<file path="config.mk">
export PLATFORM = ihp-sg13g2
export DESIGN_NAME = quicksort_ctrl
export DESIGN_NICKNAME = d
export VERILOG_FILES = /design/src/rtl/qs_pkg.sv /design/src/rtl/qs_seg_stack.sv /design/src/rtl/quicksort_ctrl.sv
export SDC_FILE = /design/constraint.sdc
export NUM_CORES = 1
export LEC_CHECK = 0
export BUFFER_PORTS_ARGS = -buffer_cell sg13g2_buf_2
export CAP_MARGIN = 10
export CORE_MARGIN = 20
export CORE_UTILIZATION = 30
export DETAILED_ROUTE_END_ITERATION = 12
export HOLD_SLACK_MARGIN = 0.12
export SLEW_MARGIN = 20
export SYNTH_ARGS = -nofsm -noshare
export SYNTH_HDL_FRONTEND = slang
export SYNTH_SLANG_ARGS = --single-unit
</file>
<file path="constraint.sdc">
create_clock -name clk -period 2.64 [get_ports clk]
set_clock_uncertainty 0.1 [all_clocks]
set_input_delay 0 -clock clk [delete_from_list [all_inputs] [get_ports clk]]
set_output_delay 0 -clock clk [all_outputs]
set_load 0.03 [all_outputs]
</file>
<file path="src/rtl/qs_pkg.sv">
// Shared widths, state encoding and segment record for the quicksort controller.
// Keeps the controller and the partition engine agreed on index/count widths.
// No logic here; types and constants only.
package qs_pkg;

  localparam int K   = 10;
  localparam int IW  = $clog2(K) + 1;
  localparam int SD  = K / 2 + 1;
  localparam int TMO = 4 * K * K;
  localparam int WDW = $clog2(TMO);
  localparam int SPW = $clog2(SD + 1);

  typedef enum logic [2:0] {
    ST_IDLE,
    ST_LOAD,
    ST_POP,
    ST_SETUP,
    ST_RUN,
    ST_SPLIT,
    ST_DONE
  } state_t;

  typedef struct packed {
    logic [IW-1:0] low;
    logic [IW-1:0] count;
  } seg_t;

endpackage

</file>
<file path="src/rtl/qs_seg_stack.sv">
// LIFO of pending segments: dual push per cycle (a lands below b), single pop.
// Top-of-stack is combinational; push/pop take effect on the next clock edge.
// A push that would exceed SD entries is refused and flagged on ovf.
module qs_seg_stack
  import qs_pkg::*;
(
  input  logic clk,
  input  logic rst_n,
  input  logic push_a,
  input  seg_t dat_a,
  input  logic push_b,
  input  seg_t dat_b,
  input  logic pop,
  output seg_t top,
  output logic empty,
  output logic ovf
);

  seg_t           mem [SD];
  logic [SPW-1:0] cnt;
  logic [SPW-1:0] top_idx;
  logic [SPW:0]   need;

  // Occupancy after the requested pushes, and the resulting overflow flag
  always_comb begin
    need    = {1'b0, cnt} + (SPW+1)'(push_a) + (SPW+1)'(push_b);
    ovf     = (need > (SPW+1)'(SD));
    empty   = (cnt == '0);
    top_idx = cnt - SPW'(1);
    top     = empty ? '0 : mem[top_idx];
  end

  // Storage and occupancy update; pop wins if both are requested
  always_ff @(posedge clk or negedge rst_n) begin
    if (!rst_n) begin
      cnt <= '0;
      for (int i = 0; i < SD; i++) mem[i] <= '0;
    end else if (pop && !empty) begin
      cnt <= top_idx;
    end else if ((push_a || push_b) && !ovf) begin
      if (push_a) mem[cnt] <= dat_a;
      if (push_b) begin
        if (push_a) mem[cnt + SPW'(1)] <= dat_b;
        else        mem[cnt]           <= dat_b;
      end
      cnt <= need[SPW-1:0];
    end
  end

endmodule

</file>
<file path="src/rtl/quicksort_ctrl.sv">
// Sequencer for the partition engine: pops segments, runs one partition each, pushes sub-segments.
// Latency: load 1 cycle, then per segment POP+SETUP+RUN(engine time)+SPLIT; DONE pulse 1 cycle.
// Waits on the engine's done flag in RUN; a watchdog aborts after TMO cycles with err.
module quicksort_ctrl
  import qs_pkg::*;
(
  input  logic          clk,
  input  logic          rst_n,
  input  logic          start,
  input  logic [IW-1:0] n_total,
  output logic          mem_load,
  output logic          part_start,
  output logic [IW-1:0] part_low,
  output logic [IW-1:0] part_count,
  input  logic          part_done,
  input  logic [IW-1:0] part_index,
  output logic          busy,
  output logic          sort_done,
  output logic          err,
  output logic [IW-1:0] parts_cnt
);

  state_t         state, nstate;
  logic [IW-1:0]  ntot_q, lo_q, n_q, p_q, parts_q;
  logic [WDW-1:0] wd_q;
  logic           err_q;

  logic           push_a, push_b, pop, empty, ovf;
  seg_t           dat_a, dat_b, top;

  // Split arithmetic is one bit wider so p-lo and lo+n-1-p never wrap
  logic [IW:0]    lo_x, n_x, p_x, hi_x, idx_x, left_n, right_n;
  logic [IW-1:0]  right_lo;
  seg_t           left_seg, right_seg, big_seg, small_seg;
  logic           r_first, big_ok, small_ok, idx_bad, wd_exp;

  qs_seg_stack u_stack (
    .clk    (clk),
    .rst_n  (rst_n),
    .push_a (push_a),
    .dat_a  (dat_a),
    .push_b (push_b),
    .dat_b  (dat_b),
    .pop    (pop),
    .top    (top),
    .empty  (empty),
    .ovf    (ovf)
  );

  // Segment bounds, pivot range check and larger-first ordering of the two halves
  always_comb begin
    lo_x      = {1'b0, lo_q};
    n_x       = {1'b0, n_q};
    p_x       = {1'b0, p_q};
    idx_x     = {1'b0, part_index};
    hi_x      = lo_x + n_x - (IW+1)'(1);
    idx_bad   = (idx_x < lo_x) || (idx_x > hi_x);
    left_n    = p_x - lo_x;
    right_n   = hi_x - p_x;
    right_lo  = p_q + IW'(1);
    left_seg.low    = lo_q;
    left_seg.count  = left_n[IW-1:0];
    right_seg.low   = right_lo;
    right_seg.count = right_n[IW-1:0];
    r_first   = (right_n >= left_n);
    big_seg   = r_first ? right_seg : left_seg;
    small_seg = r_first ? left_seg  : right_seg;
    big_ok    = r_first ? (right_n >= (IW+1)'(2)) : (left_n  >= (IW+1)'(2));
    small_ok  = r_first ? (left_n  >= (IW+1)'(2)) : (right_n >= (IW+1)'(2));
    wd_exp    = (wd_q == WDW'(TMO - 1));
  end

  // State register
  always_ff @(posedge clk or negedge rst_n) begin
    if (!rst_n) state <= ST_IDLE;
    else        state <= nstate;
  end

  // Next-state logic
  always_comb begin
    nstate = state;
    case (state)
      ST_IDLE:  if (start) nstate = ST_LOAD;
      ST_LOAD:  nstate = ST_POP;
      ST_POP:   nstate = empty ? ST_DONE : ST_SETUP;
      ST_SETUP: nstate = ST_RUN;
      ST_RUN: begin
        if (part_done)   nstate = idx_bad ? ST_DONE : ST_SPLIT;
        else if (wd_exp) nstate = ST_DONE;
      end
      ST_SPLIT: nstate = ovf ? ST_DONE : ST_POP;
      ST_DONE:  nstate = ST_IDLE;
      default:  nstate = ST_IDLE;
    endcase
  end

  // Moore outputs and stack requests decoded from the current state
  always_comb begin
    mem_load   = 1'b0;
    part_start = 1'b0;
    sort_done  = 1'b0;
    busy       = (state != ST_IDLE);
    pop        = 1'b0;
    push_a     = 1'b0;
    push_b     = 1'b0;
    dat_a      = '0;
    dat_b      = '0;
    case (state)
      ST_LOAD: begin
        mem_load    = 1'b1;
        push_a      = (ntot_q >= IW'(2));
        dat_a.count = ntot_q;
      end
      ST_POP:   pop = !empty;
      ST_RUN:   part_start = 1'b1;
      ST_SPLIT: begin
        push_a = big_ok;
        dat_a  = big_seg;
        push_b = small_ok;
        dat_b  = small_seg;
      end
      ST_DONE:  sort_done = 1'b1;
      default: ;
    endcase
  end

  // Datapath: request latch, current segment, pivot capture, watchdog, err and counter
  always_ff @(posedge clk or negedge rst_n) begin
    if (!rst_n) begin
      ntot_q  <= '0;
      lo_q    <= '0;
      n_q     <= '0;
      p_q     <= '0;
      parts_q <= '0;
      wd_q    <= '0;
      err_q   <= 1'b0;
    end else begin
      case (state)
        ST_IDLE: if (start) begin
          ntot_q  <= n_total;
          err_q   <= 1'b0;
          parts_q <= '0;
        end
        ST_POP: if (!empty) begin
          lo_q <= top.low;
          n_q  <= top.count;
        end
        ST_SETUP: wd_q <= '0;
        ST_RUN: begin
          if (part_done) begin
            p_q     <= part_index;
            parts_q <= parts_q + IW'(1);
            if (idx_bad) err_q <= 1'b1;
          end else begin
            wd_q <= wd_q + WDW'(1);
            if (wd_exp) err_q <= 1'b1;
          end
        end
        ST_SPLIT: if (ovf) err_q <= 1'b1;
        default: ;
      endcase
    end
  end

  assign part_low   = lo_q;
  assign part_count = n_q;
  assign err        = err_q;
  assign parts_cnt  = parts_q;

endmodule

</file>
Yosys cells after proc, flatten, opt, wreduce, memory -nomap -nowiden
Cells that the tools add are included.
Storage, ports and cells
  register bits after elaboration: 101
  memory bits (writable): 0
  memories: 0
  word-level logic and storage cells: 133
  output and inout port bits: 20
  memory bits (read-only): 0
  latch bits: 0
Operators by class
  multipliers: 0
  reduce and logical (&&, ||, !) cells: 23
  $lt $le $gt $ge: 12
  bitwise operators: 5
  multiplexer cells: 48
  equal/unequal tests: 13
  shift operators: 0
  divide/modulo/power cells: 0
  add/subtract/negate cells: 11
Operator list (number)
  two-way mux 60 bit: 5
  bitwise mux 60 bit: 3
  two-way mux 10 bit: 7
  demux 10 bit (select 3 bit): 2
  binary-select mux 10 bit (select 3 bit): 1
  two-way mux 3 bit: 7
  one-hot mux 5 bit (2 select lines): 2
  one-hot mux 3 bit (6 select lines): 1
  one-hot mux 9 bit (2 select lines): 1
  two-way mux 5 bit: 3
  greater-or-equal comparator 4 bit, second input constant: 3
  greater-or-equal comparator 6 x 2 -> 1 bit, second input constant: 2
  two-way mux 1 bit: 12
  inverter 3 -> 4 bit: 3
  AND reduction 2 bit: 6
  adder 5 x 1 -> 5 bit, second input constant: 2
  adder 9 x 1 -> 9 bit, second input constant: 1
  equality test 3 bit, second input constant: 3
  equality test 9 bit, second input constant: 1
  two-way mux 9 bit: 1
  < comparator 4 x 1 -> 1 bit, second input constant: 2
  inequality test 2 bit, second input constant: 4
  adder 5 x 5 -> 6 bit: 1
  equality test 3 x 2 -> 1 bit, second input constant: 2
  26 further kinds: 37

Logic depth before layout (Yosys ltp)
Gate-level depths: netlist of the first run.
  word-level depth: 16
  mapped depth: 19

Modules after synthesis
A second synthesis of the first run with hierarchy kept.
Unflattened totals
  cells, all modules: 905
  area total of the unflattened synthesis: 13377.8 um^2
By module, submodules not included
  qs_seg_stack: cells an instance 445, area an instance 7105.5 um^2, times used 1
  quicksort_ctrl: cells an instance 460, area an instance 6272.2 um^2, times used 1

Least setup slack after synthesis of the first run
Ideal clock, no wire load.
  path kind: reg-to-reg
  from: reg lo_q[0] (netlist: part_low[0])
  to: reg u_stack.mem[3] (netlist bit)
  library setup time: 119 ps
  clock period less this slack: 2624 ps
  cell stages (with the launch flop): 19
  data arrival time: 2405 ps
  buffers on the path: 5
  path slack: 16 ps
  cells stage by stage: dfrbpq_1 -> buf_8 -> nor4_2 -> a21o_1 -> buf_1 -> mux2_1 -> a21o_1 -> buf_2 -> o21ai_1 -> nand3_1 -> a221oi_1 -> a21oi_1 -> nor3_2 -> buf_4 -> xnor2_1 -> nand3_1 -> buf_2 -> and2_1 -> a21o_1
On the way
  cells in the longest elaborated chain, start to end: 13
Ends and longest elaborated chain
  from (decl): line quicksort_ctrl.sv:24  | logic [IW-1:0] ntot_q, lo_q, n_q, p_q, parts_q;
  from (signal assigned): line quicksort_ctrl.sv:145  | lo_q <= top.low;
  branches (longest 13 deep; another with adder 5 x 5 -> 6 bit)
  to (signal, indexed assignment): line qs_seg_stack.sv:41  | if (push_a) mem[cnt] <= dat_a;
  to (signal, indexed assignment): line qs_seg_stack.sv:43  | if (push_a) mem[cnt + SPW'(1)] <= dat_b;
  to (signal, indexed assignment): line qs_seg_stack.sv:44  | else mem[cnt] <= dat_b;
  to (decl): line qs_seg_stack.sv:19  | seg_t mem [SD];
Several ways; the timed one is not identified. The select of a mux whose other input is x is not followed.
A chain may end at the register's enable or synchronous reset.

Final worst setup path of the first run
  from: reg lo_q[1] (netlist: part_low[1])
  to: reg u_stack.mem[25] (netlist bit)
On the way
  cells in the longest elaborated chain, start to end: 13
Ends and longest elaborated chain
  branches (longest 13 deep; another with adder 5 x 5 -> 6 bit)
Several ways; the timed one is not identified. The select of a mux whose other input is x is not followed.

==> flow_summary.toml, run 1 <==
[outcome]
outcome = "complete, but fails checks"
violations = "fanout limit, setup timing"

[yosys]
synthSimpleGateAreaFrac_pct = 22.1
yosysSeqAreaShare_pct = 37.4
synth.top_cell.area_share_pct = 37.4
synth-compound-area-share_pct = 20.0
synth_xor_area_share_pct = 5.15
avgSynthCellArea_sq_um = 14.4
synth_top_area_cell = "dfrbpq_1"
yosys-top-cells-area = "dfrbpq_1 37%, o21ai_1 7.8%, mux2_1 7.4%, nand2_1 4.3%, nor2_1 3.9%"
netlist_instances = 919
syn-num-nets = 933
synth_cell_types = 35
ys_warn_count = 1
netlist_area_sq_um = 13200
muxShareOfSynthArea_pct = 7.40
synth_comb_area_leader = "simple AND/OR/NAND/NOR gates"
ys_seq_elements = 101

[worst_setup_path]
rrSetupSlack_ns = -0.11
critPathMaxFanout = 8
critPathTopFamily = "compound AO/OA/AOI/OAI gates"
start_kind = "register"
cp_cell_sequence = "buf_8 > nor4_2 > a21o_1 > mux2_1 > a21o_2 > buf_1 > xnor2_1 > o21ai_1 > a221oi_1 > buf_1 > a21oi_2 > buf_1 > nor2_2 > nand2_2 > buf_8 > buf_8 > a21oi_2 > a22oi_1 > o21ai_1"
arrival_ns = 2.83
reg2reg_to = "u_stack.mem[25]"
path_depth = 19
r2r-start = "part_low[1]"
endpoint_kind = "register"
reg2reg_depth = 19
criticalPathCategory = "reg -> reg"
critPathMaxStageDelay_ns = 0.22
crit_buf_inv = 6
critPathSlowestCell = "a221oi_1"
worstPathRequired_ns = 2.72

[finish]
multi_input_area_sq_um = 7470
fin_nets = 1179
fillers = 2698
area_growth_pct = 24.9
postLayoutCoreUtil_pct = 38.6
layout-drive-gt1-share_pct = 16.1
antenna_cells = 0
area.sequential_sq_um = 4960

[grt]
grt_max_degree = 17
grt_pass1_wl_mm = 50.5
antenna_found_initial = 0
grt_usage_pct = 6.97
grt.overflow.total = 0
grt_pass1_vias = 7613

[cts]
clk_pin_slew_ns = 0.03
cts_tree = "built"
cts_sinks = 101
numCtsBuffers = 17
clock_latency_ns = 0.31
htree_levels = 4
root_buffer = "buf_8"
clockBufferDepth = 2

[die]
io_pins = 34
nWellTaps = 0
rows = 54
die_w_um = 250
start_util_pct = 30.9
die-area_sq_um = 62500
core_sq_um = 42800
dieHeight_um = 250

[min_path]
hold_depth = 4
hold_path_end = "p_q[3]"
hp-start = "part_index[3]"
hold_class = "in -> reg"

[placement]
place_congestion = 0.499
dp_hpwl_mm = 25.4
io_buffers = 33

[timing]
clock.fmax_ghz = 0.364
finalHoldViolations = 0
slew_headroom_pct = 86.1
post-route-period-util_pct = 104
period_needed_ns = 2.75
maxSlewViolCount = 0
worst_slack_ns = -0.106
fin_setup_tns_ns = -2.13
rsz0062_at_grt = "true"
drv_fanout = 1
setup_viol = 45
worst_pin_slew_ns = 0.348

[routing]
drt-total-wl_mm = 33.0
dr_total_vias = 7691
drtIter0Drc = 473
wl_per_cell_um = 28.1
drc = 0
firstDrtPassIters = 5
viasPerCell = 6.55
ant_nets = 0

[job]
maxCapViolCount = 0
==> worst max-delay path by stage <==
stage	startpoint	endpoint	slack [ns]
after floorplan	part_low[0]	u_stack.mem[3]	0.02
after global placement	part_low[0]	u_stack.mem[9]	-0.07
after detailed placement	part_count[1]	u_stack.mem[25]	-0.51
after CTS	part_low[1]	u_stack.mem[42]	-0.02
after global routing	part_low[1]	u_stack.mem[25]	-0.18
final	part_low[1]	u_stack.mem[25]	-0.11
==> cells in the mapped netlist <==
| cell | instances |
|---|---|
| nand2_1 | 79 |
| or2_1 | 8 |
| a21oi_1 | 44 |
| xor2_1 | 19 |
| or4_1 | 2 |
| and2_1 | 16 |
| mux2_1 | 54 |
| buf_16 | 1 |
| and4_1 | 5 |
| buf_4 | 6 |
| nand2b_1 | 24 |
| and3_1 | 2 |
| nand3b_1 | 1 |
| a21oi_2 | 6 |
| a221oi_1 | 18 |
| or3_1 | 2 |
| buf_1 | 53 |
| a22oi_1 | 41 |
| nand4_1 | 10 |
| dfrbpq_1 | 101 |
| o21ai_1 | 114 |
| nor2_1 | 71 |
| xnor2_1 | 28 |
| nor2_2 | 5 |
| nor4_2 | 3 |
| a21o_1 | 33 |
| nand2_2 | 1 |
| buf_8 | 6 |
| inv_1 | 44 |
| nor2b_1 | 18 |
| buf_2 | 18 |
| nor3_2 | 3 |
| nor4_1 | 16 |
| nand3_1 | 50 |
| nor3_1 | 17 |
==> cells in the final DEF, fill, tap and decap left out, types with 19 or more instances in the layout <==
cell type | netlist | final
buf_1 | 53 | 187
nand2b_1 | 24 | 24
buf_16 | 1 | 19
a22oi_1 | 41 | 41
inv_1 | 44 | 55
buf_8 | 6 | 21
xnor2_1 | 28 | 28
nand3_1 | 50 | 50
dlygate4sd3_1 | 0 | 21
a21o_1 | 33 | 30
a21oi_1 | 44 | 33
nand2_1 | 79 | 73
nor2_1 | 71 | 62
dfrbpq_1 | 101 | 97
buf_2 | 18 | 74
mux2_1 | 54 | 47
o21ai_1 | 114 | 114
xor2_1 | 19 | 19
==> final cells by class <==
type	count	area share (%)
sequential	101	30.0
clock inverter	11	0.362
inverter	44	1.45
multi-input combinational	690	45.2
clock buffer	17	4.53
timing repair buffer	311	18.5
==> routing by layer <==
metal / track usage [%] / routed length (um) / up-vias
Metal1: - / - / 3792
Metal2: 17.3 / 16700 / 3592
Metal4: 0.252 / 1940 / 4
Metal3: 11.0 / 14400 / 303
Metal5: 0 / 26 / -
==> worst reg2reg max path: stages (launching register included) <==
cell and delay, ns:
dfrbpq_2 0.19, buf_8 0.09, nor4_2 0.17, a21o_1 0.16, mux2_1 0.20, a21o_2 0.18
buf_1 0.09, xnor2_1 0.12, o21ai_1 0.08, a221oi_1 0.22, buf_1 0.13, a21oi_2 0.08
buf_1 0.08, nor2_2 0.09, nand2_2 0.12, buf_8 0.12, buf_8 0.07, a21oi_2 0.16
a22oi_1 0.13, o21ai_1 0.05
==> flip-flops by register name, indices dropped and copies added (netlist names), 5 cells and up <==
| name | count |
|---|---|
| u_stack.mem | 60 |
| wd_q | 9 |
| ntot_q | 5 |
| p_q | 5 |
| part_count | 5 |
| part_low | 5 |
| parts_cnt | 5 |
==> metrics by stage <==
step	std cells	hold slack, ns	setup WS (ns)	cell area [sq um]
final	1174	0.164	-0.106	16500
after detailed placement	1083	0.0684	-0.509	14500
after floorplan	919	-0.00443	0.0159	13200
after global placement	1081	0.0680	-0.0731	14400
after CTS	1152	0.135	-0.0207	15900
after global routing	1174	0.167	-0.180	16500
==> timing repair <==
action                                  in CTS  in global routing
hold buffers                                21                  0
endpoints found under the setup margin      64                 64
pin swaps                                   24                 68
hold endpoints to repair                    30                  0
resized for setup                           24                 83
setup buffers                               21                 27
==> cell families after synthesis <==
logic type,count (synthesis)
AO/OA/AOI/OAI,256
multiplexers,54
buffers and inverters,128
flip-flops,101
XOR/XNOR,47
AND/OR/NAND/NOR,333
Power of run 1 is not shown: default switching activity piles up to over one toggle a cycle in this logic, so the estimate is an artifact.
==> inputs of run 2 (changes only) <==
- BUFFER_PORTS_ARGS: -buffer_cell sg13g2_buf_2 -> not set
- DONT_BUFFER_PORTS: not set -> 1
==> flow_summary.toml, run 2 (synthesized netlist as in run 1, its figures left out) <==
[outcome]
outcome = "complete, but fails checks"
violations = "fanout limit, setup timing"

[cts]
htree_levels = 4
root_buffer = "buf_8"
cts_tree = "built"
clockBufferDepth = 2
cts_sinks = 101
clock_latency_ns = 0.31
numCtsBuffers = 17
clk_pin_slew_ns = 0.03

[worst_setup_path]
reg2reg_depth = 16
r2r-start = "part_low[1]"
critPathMaxFanout = 7
arrival_ns = 2.78
rrSetupSlack_ns = -0.05
endpoint_kind = "register"
critPathMaxStageDelay_ns = 0.26
start_kind = "register"
criticalPathCategory = "reg -> reg"
reg2reg_to = "u_stack.mem[40]"
worstPathRequired_ns = 2.72
cp_cell_sequence = "buf_8 > xnor2_1 > mux2_1 > or3_1 > a21o_2 > o21ai_1 > nand3_1 > a221oi_1 > or4_1 > buf_1 > nand3_1 > mux2_1 > nor2_1 > buf_2 > o21ai_1 > a21o_1"
critPathSlowestCell = "a221oi_1"

[die]
die-area_sq_um = 62500
rows = 54
core_sq_um = 42800
nWellTaps = 0
start_util_pct = 30.9
io_pins = 34
die_w_um = 250
dieHeight_um = 250

[routing]
viasPerCell = 6.58
wl_metal3_mm = 13.9
wl_per_cell_um = 28.3
drc = 0
drt-total-wl_mm = 32.4
dr_total_vias = 7546
wl_metal4_mm = 1.82
drtIter0Drc = 411
ant_nets = 0
wl_metal2_mm = 16.5
firstDrtPassIters = 4

[placement]
place_congestion = 0.496
io_buffers = 0
dp_hpwl_mm = 24.5

[timing]
worst_pin_slew_ns = 0.369
fin_setup_tns_ns = -0.752
slew_headroom_pct = 85.3
post-route-period-util_pct = 102
rsz0062_at_grt = "true"
finalHoldViolations = 0
setup_viol = 34
drv_fanout = 2
worst_slack_ns = -0.0522
clock.fmax_ghz = 0.371
maxSlewViolCount = 0
period_needed_ns = 2.69

[finish]
fillers = 2681
largest_reg_flops = 60
layout-drive-gt1-share_pct = 13.2
final_common_cell = "buf_1"
antenna_cells = 0
area.sequential_sq_um = 4960
reg.largest.list = "u_stack.mem x60, wd_q x9"
area_growth_pct = 24.0
mostFrequentLayoutCells = "181 x buf_1, 114 x o21ai_1, 96 x dfrbpq_1"
postLayoutCoreUtil_pct = 38.4
fin_nets = 1151
largest-register = "u_stack.mem"
multi_input_area_sq_um = 7420

[min_path]
hp-start = "part_index[3]"
hold_depth = 8
hold_class = "in -> reg"
hold_path_end = "state[0]"

[job]
maxCapViolCount = 0

[grt]
grt_pass1_vias = 7371
antenna_found_initial = 0
grt_max_degree = 102
grt.overflow.total = 0
grt_pass1_wl_mm = 49.4
grt_usage_pct = 6.85
[run 2: cell count changes in the layout (fill, tap and decap cells not counted), moves of 4 or more]
cell | before | now
buf_1 | 187 | 181
buf_2 | 74 | 38
buf_8 | 21 | 27
dlygate4sd3_1 | 21 | 27
nor2_1 | 62 | 66
nor2_2 | 14 | 10
[run 2: final cells by class]
cell class	count	share of cell area (%)
flip-flops and latches	101	30.2
repair buffers	283	18.2
clock buffers	17	4.56
multi-input cells	690	45.2
clock inverters	11	0.365
inverters	44	1.47
[run 2: timing repair]
item / CTS / global route
resized for setup: 18 / 77
hold buffers: 26 / 2
setup endpoints to repair: 60 / 64
hold endpoints to repair: 125 / 101
setup buffers: 8 / 44
pin swaps: 9 / 63
[run 2: worst max-delay path, delay by kind of cell, from the launching register on]
family | cells | cell delay (ns)
xor gates and xnor gates | 1 | 0.11
and+or+nand+nor | 5 | 0.74
AOI/OAI and AO/OA | 5 | 0.75
DFF | 1 | 0.22
buffers and inverters | 3 | 0.28
muxes | 2 | 0.38
[run 2: metal layers]
layer | global-route usage, % | part of all wire [%]
Metal5 | 0.122 | 0.49
Metal4 | 0.273 | 5.6
Metal2 | 17.0 | 51
Metal3 | 10.7 | 43
[run 2: how the worst max path moves through the flow]
stage                startpoint         endpoint  slack, ns
floorplan           part_low[0]   u_stack.mem[3]       0.02
global placement    part_low[1]  u_stack.mem[15]      -0.11
detailed placement  part_low[1]  u_stack.mem[20]      -0.18
CTS                 part_low[1]  u_stack.mem[40]     0.0008
global route        part_low[1]  u_stack.mem[40]      -0.24
finish              part_low[1]  u_stack.mem[40]      -0.05
[run 2: through the flow]
step	setup WS, ns	instances	hold slack (ns)	area [sq um]
floorplan	0.0159	919	-0.00443	13200
global placement	-0.114	1041	-0.000913	14200
detailed placement	-0.179	1041	0.000762	14200
CTS	0.000802	1103	-0.192	15600
global route	-0.244	1146	0.165	16400
finish	-0.0522	1146	0.160	16400
Power of run 2 is left out for the same reason.
==> inputs of run 3 (changes only) <==
- ABC_AREA: not set -> 1
==> flow_summary.toml, run 3 <==
[timing]
drv_fanout = 2
clock.fmax_ghz = 0.370
worst_pin_slew_ns = 0.469
finalHoldViolations = 0
worst_slack_ns = -0.0648
setup_viol = 31
period_needed_ns = 2.70
post-route-period-util_pct = 102
slew_headroom_pct = 81.3
rsz0062_at_grt = "true"
maxSlewViolCount = 0

[worst_setup_path]
critPathSlowestCell = "dfrbpq_2"
start_kind = "register"
cp-endpoint = "u_stack.mem[33]"
reg2reg_depth = 31
endpoint_kind = "register"
reg2reg_to = "u_stack.mem[33]"
rrSetupSlack_ns = -0.06
r2r-start = "part_low[1]"
critPathMaxFanout = 8
worstPathRequired_ns = 2.72
crit_path_frequent_cell = "nand2_2"
critPathMaxStageDelay_ns = 0.23
crit_start = "part_low[1]"
arrival_ns = 2.78
criticalPathCategory = "reg -> reg"

[grt]
grt.overflow.total = 0
grt_pass1_vias = 6382
grt_usage_pct = 6.50
antenna_found_initial = 0
grt_pass1_wl_mm = 42.0
grt_max_degree = 102

[yosys]
yosysSeqAreaShare_pct = 42.7
netlist_instances = 862
netlist_area_sq_um = 11600
avgSynthCellArea_sq_um = 13.5
ys_seq_elements = 101
synth.top_cell.area_share_pct = 42.7
synth_top_area_cell = "dfrbpq_1"
syn-num-nets = 876
synth.most_common_cell = "nand2_1"
ys_warn_count = 1
synth_cell_types = 30
synthFlopType = "dfrbpq_1"
synth_commonest_cells = "145 x nand2_1, 105 x inv_1, 101 x dfrbpq_1, 95 x o21ai_1, 83 x nor2_1"
yosys-top-cells-area = "dfrbpq_1 43%, nand2_1 9.1%, o21ai_1 7.4%, a22oi_1 6.8%, a21oi_1 5.7%"

[routing]
dr_total_vias = 6515
firstDrtPassIters = 5
viasPerCell = 6.31
drtIter0Drc = 395
drt-total-wl_mm = 27.8
ant_nets = 0
wl_per_cell_um = 26.9
drc = 0

[die]
dieHeight_um = 237
die_w_um = 237
nWellTaps = 0
io_pins = 34
die-area_sq_um = 56000
rows = 51
core_sq_um = 37800
start_util_pct = 30.6

[placement]
dp_hpwl_mm = 19.9
postPlaceCellArea_sq_um = 12200
io_buffers = 0
placed_cells = 934
place_congestion = 0.460

[finish]
layout-drive-gt1-share_pct = 18.7
instances_no_fill = 1033
stdcell_area_sq_um = 14600
mostFrequentLayoutCells = "123 x nand2_1, 111 x inv_1, 96 x buf_1"
antenna_cells = 0
final_common_cell = "nand2_1"
largest-register = "u_stack.mem"
reg.largest.list = "u_stack.mem x60, wd_q x9"
fin_nets = 1038
area_growth_pct = 25.8
largest_reg_flops = 60

[cts]
root_buffer = "buf_8"
clock_latency_ns = 0.31
htree_levels = 4
cts_tree = "built"
cts_sinks = 101
numCtsBuffers = 17
clockBufferDepth = 2
clk_pin_slew_ns = 0.03

[outcome]
outcome = "complete, but fails checks"
violations = "fanout limit, setup timing"

[min_path]
hold_class = "in -> reg"

[job]
maxCapViolCount = 0
run 3: cells by family (layout without fill, tap and decap cells):
group | count (synthesis) | after routing | share of synthesized area (%)
AND/OR/NAND/NOR | 330 | 330 | 23.2
AO/OA/AOI/OAI | 248 | 248 | 20.8
buffers and inverters | 151 | 322 | 9.23
flip-flops | 101 | 101 | 42.7
XOR/XNOR | 29 | 29 | 3.63
multiplexers | 3 | 3 | 0.469
run 3: cell type report:
cell class	instances	area, sq um
Clock buffer	17	749
Clock inverter	11	59.9
Fill cell	2414	23300
Inverter	110	642
Multi-Input combinational cell	610	5850
Sequential cell	101	4960
Timing Repair Buffer	184	2330
run 3: how the worst min path moves through the flow:
stage / startpoint / cells after the start / end / slack (ns)
6_report: part_done / 4 / wd_q[0] / 0.15
5_1_grt: part_done / 4 / wd_q[0] / 0.15
4_1_cts: rst_n / 0 / u_stack.mem[6] / -0.19
3_5_place_dp: n_total[2] / 2 / ntot_q[2] / 0.006
3_3_place_gp: part_index[3] / 2 / p_q[3] / 0.005
2_1_floorplan: rst_n / 0 / err / -0.003
run 3: timing repair:
item	in CTS	in global routing
pin swaps	5	42
hold endpoints to repair	125	101
setup buffers	16	34
hold buffers	25	2
endpoints found under the setup margin	39	65
resized for setup	9	113
run 3: stage by stage:
| stage | TNS (ns) | utilization (%) | hold WS (ns) | setup slack, ns |
|---|---|---|---|---|
| 6_report | -0.739 | 38.6 | 0.149 | -0.0648 |
| 5_1_grt | -9.12 | 38.6 | 0.153 | -0.225 |
| 2_1_floorplan | 0 | - | -0.00299 | 0.0307 |
| 4_1_cts | 0 | 35.9 | -0.194 | 0.00720 |
| 3_3_place_gp | 0 | 32.3 | 0.00470 | 0.0133 |
| 3_5_place_dp | -1.07 | 32.3 | 0.00606 | -0.0625 |
run 3: worst max-delay path: cells and delay by family, from the launching register on:
family	cells	cell delay, ns
xor gates and xnor gates	2	0.24
and+or+nand+nor	22	1.35
buffers and inverters	5	0.47
DFF	1	0.23
AOI/OAI and AO/OA	2	0.19
run 3: per-layer routing:
| metal | wire (um) | vias to the layer above | global-route usage (%) |
|---|---|---|---|
| Metal2 | 14100 | 2998 | 16.1 |
| Metal4 | 1470 | 2 | 0.141 |
| Metal5 | 5 | - | 0 |
| Metal3 | 12200 | 233 | 10.4 |
| Metal1 | - | 3282 | - |
Power of run 3 is left out for the same reason.
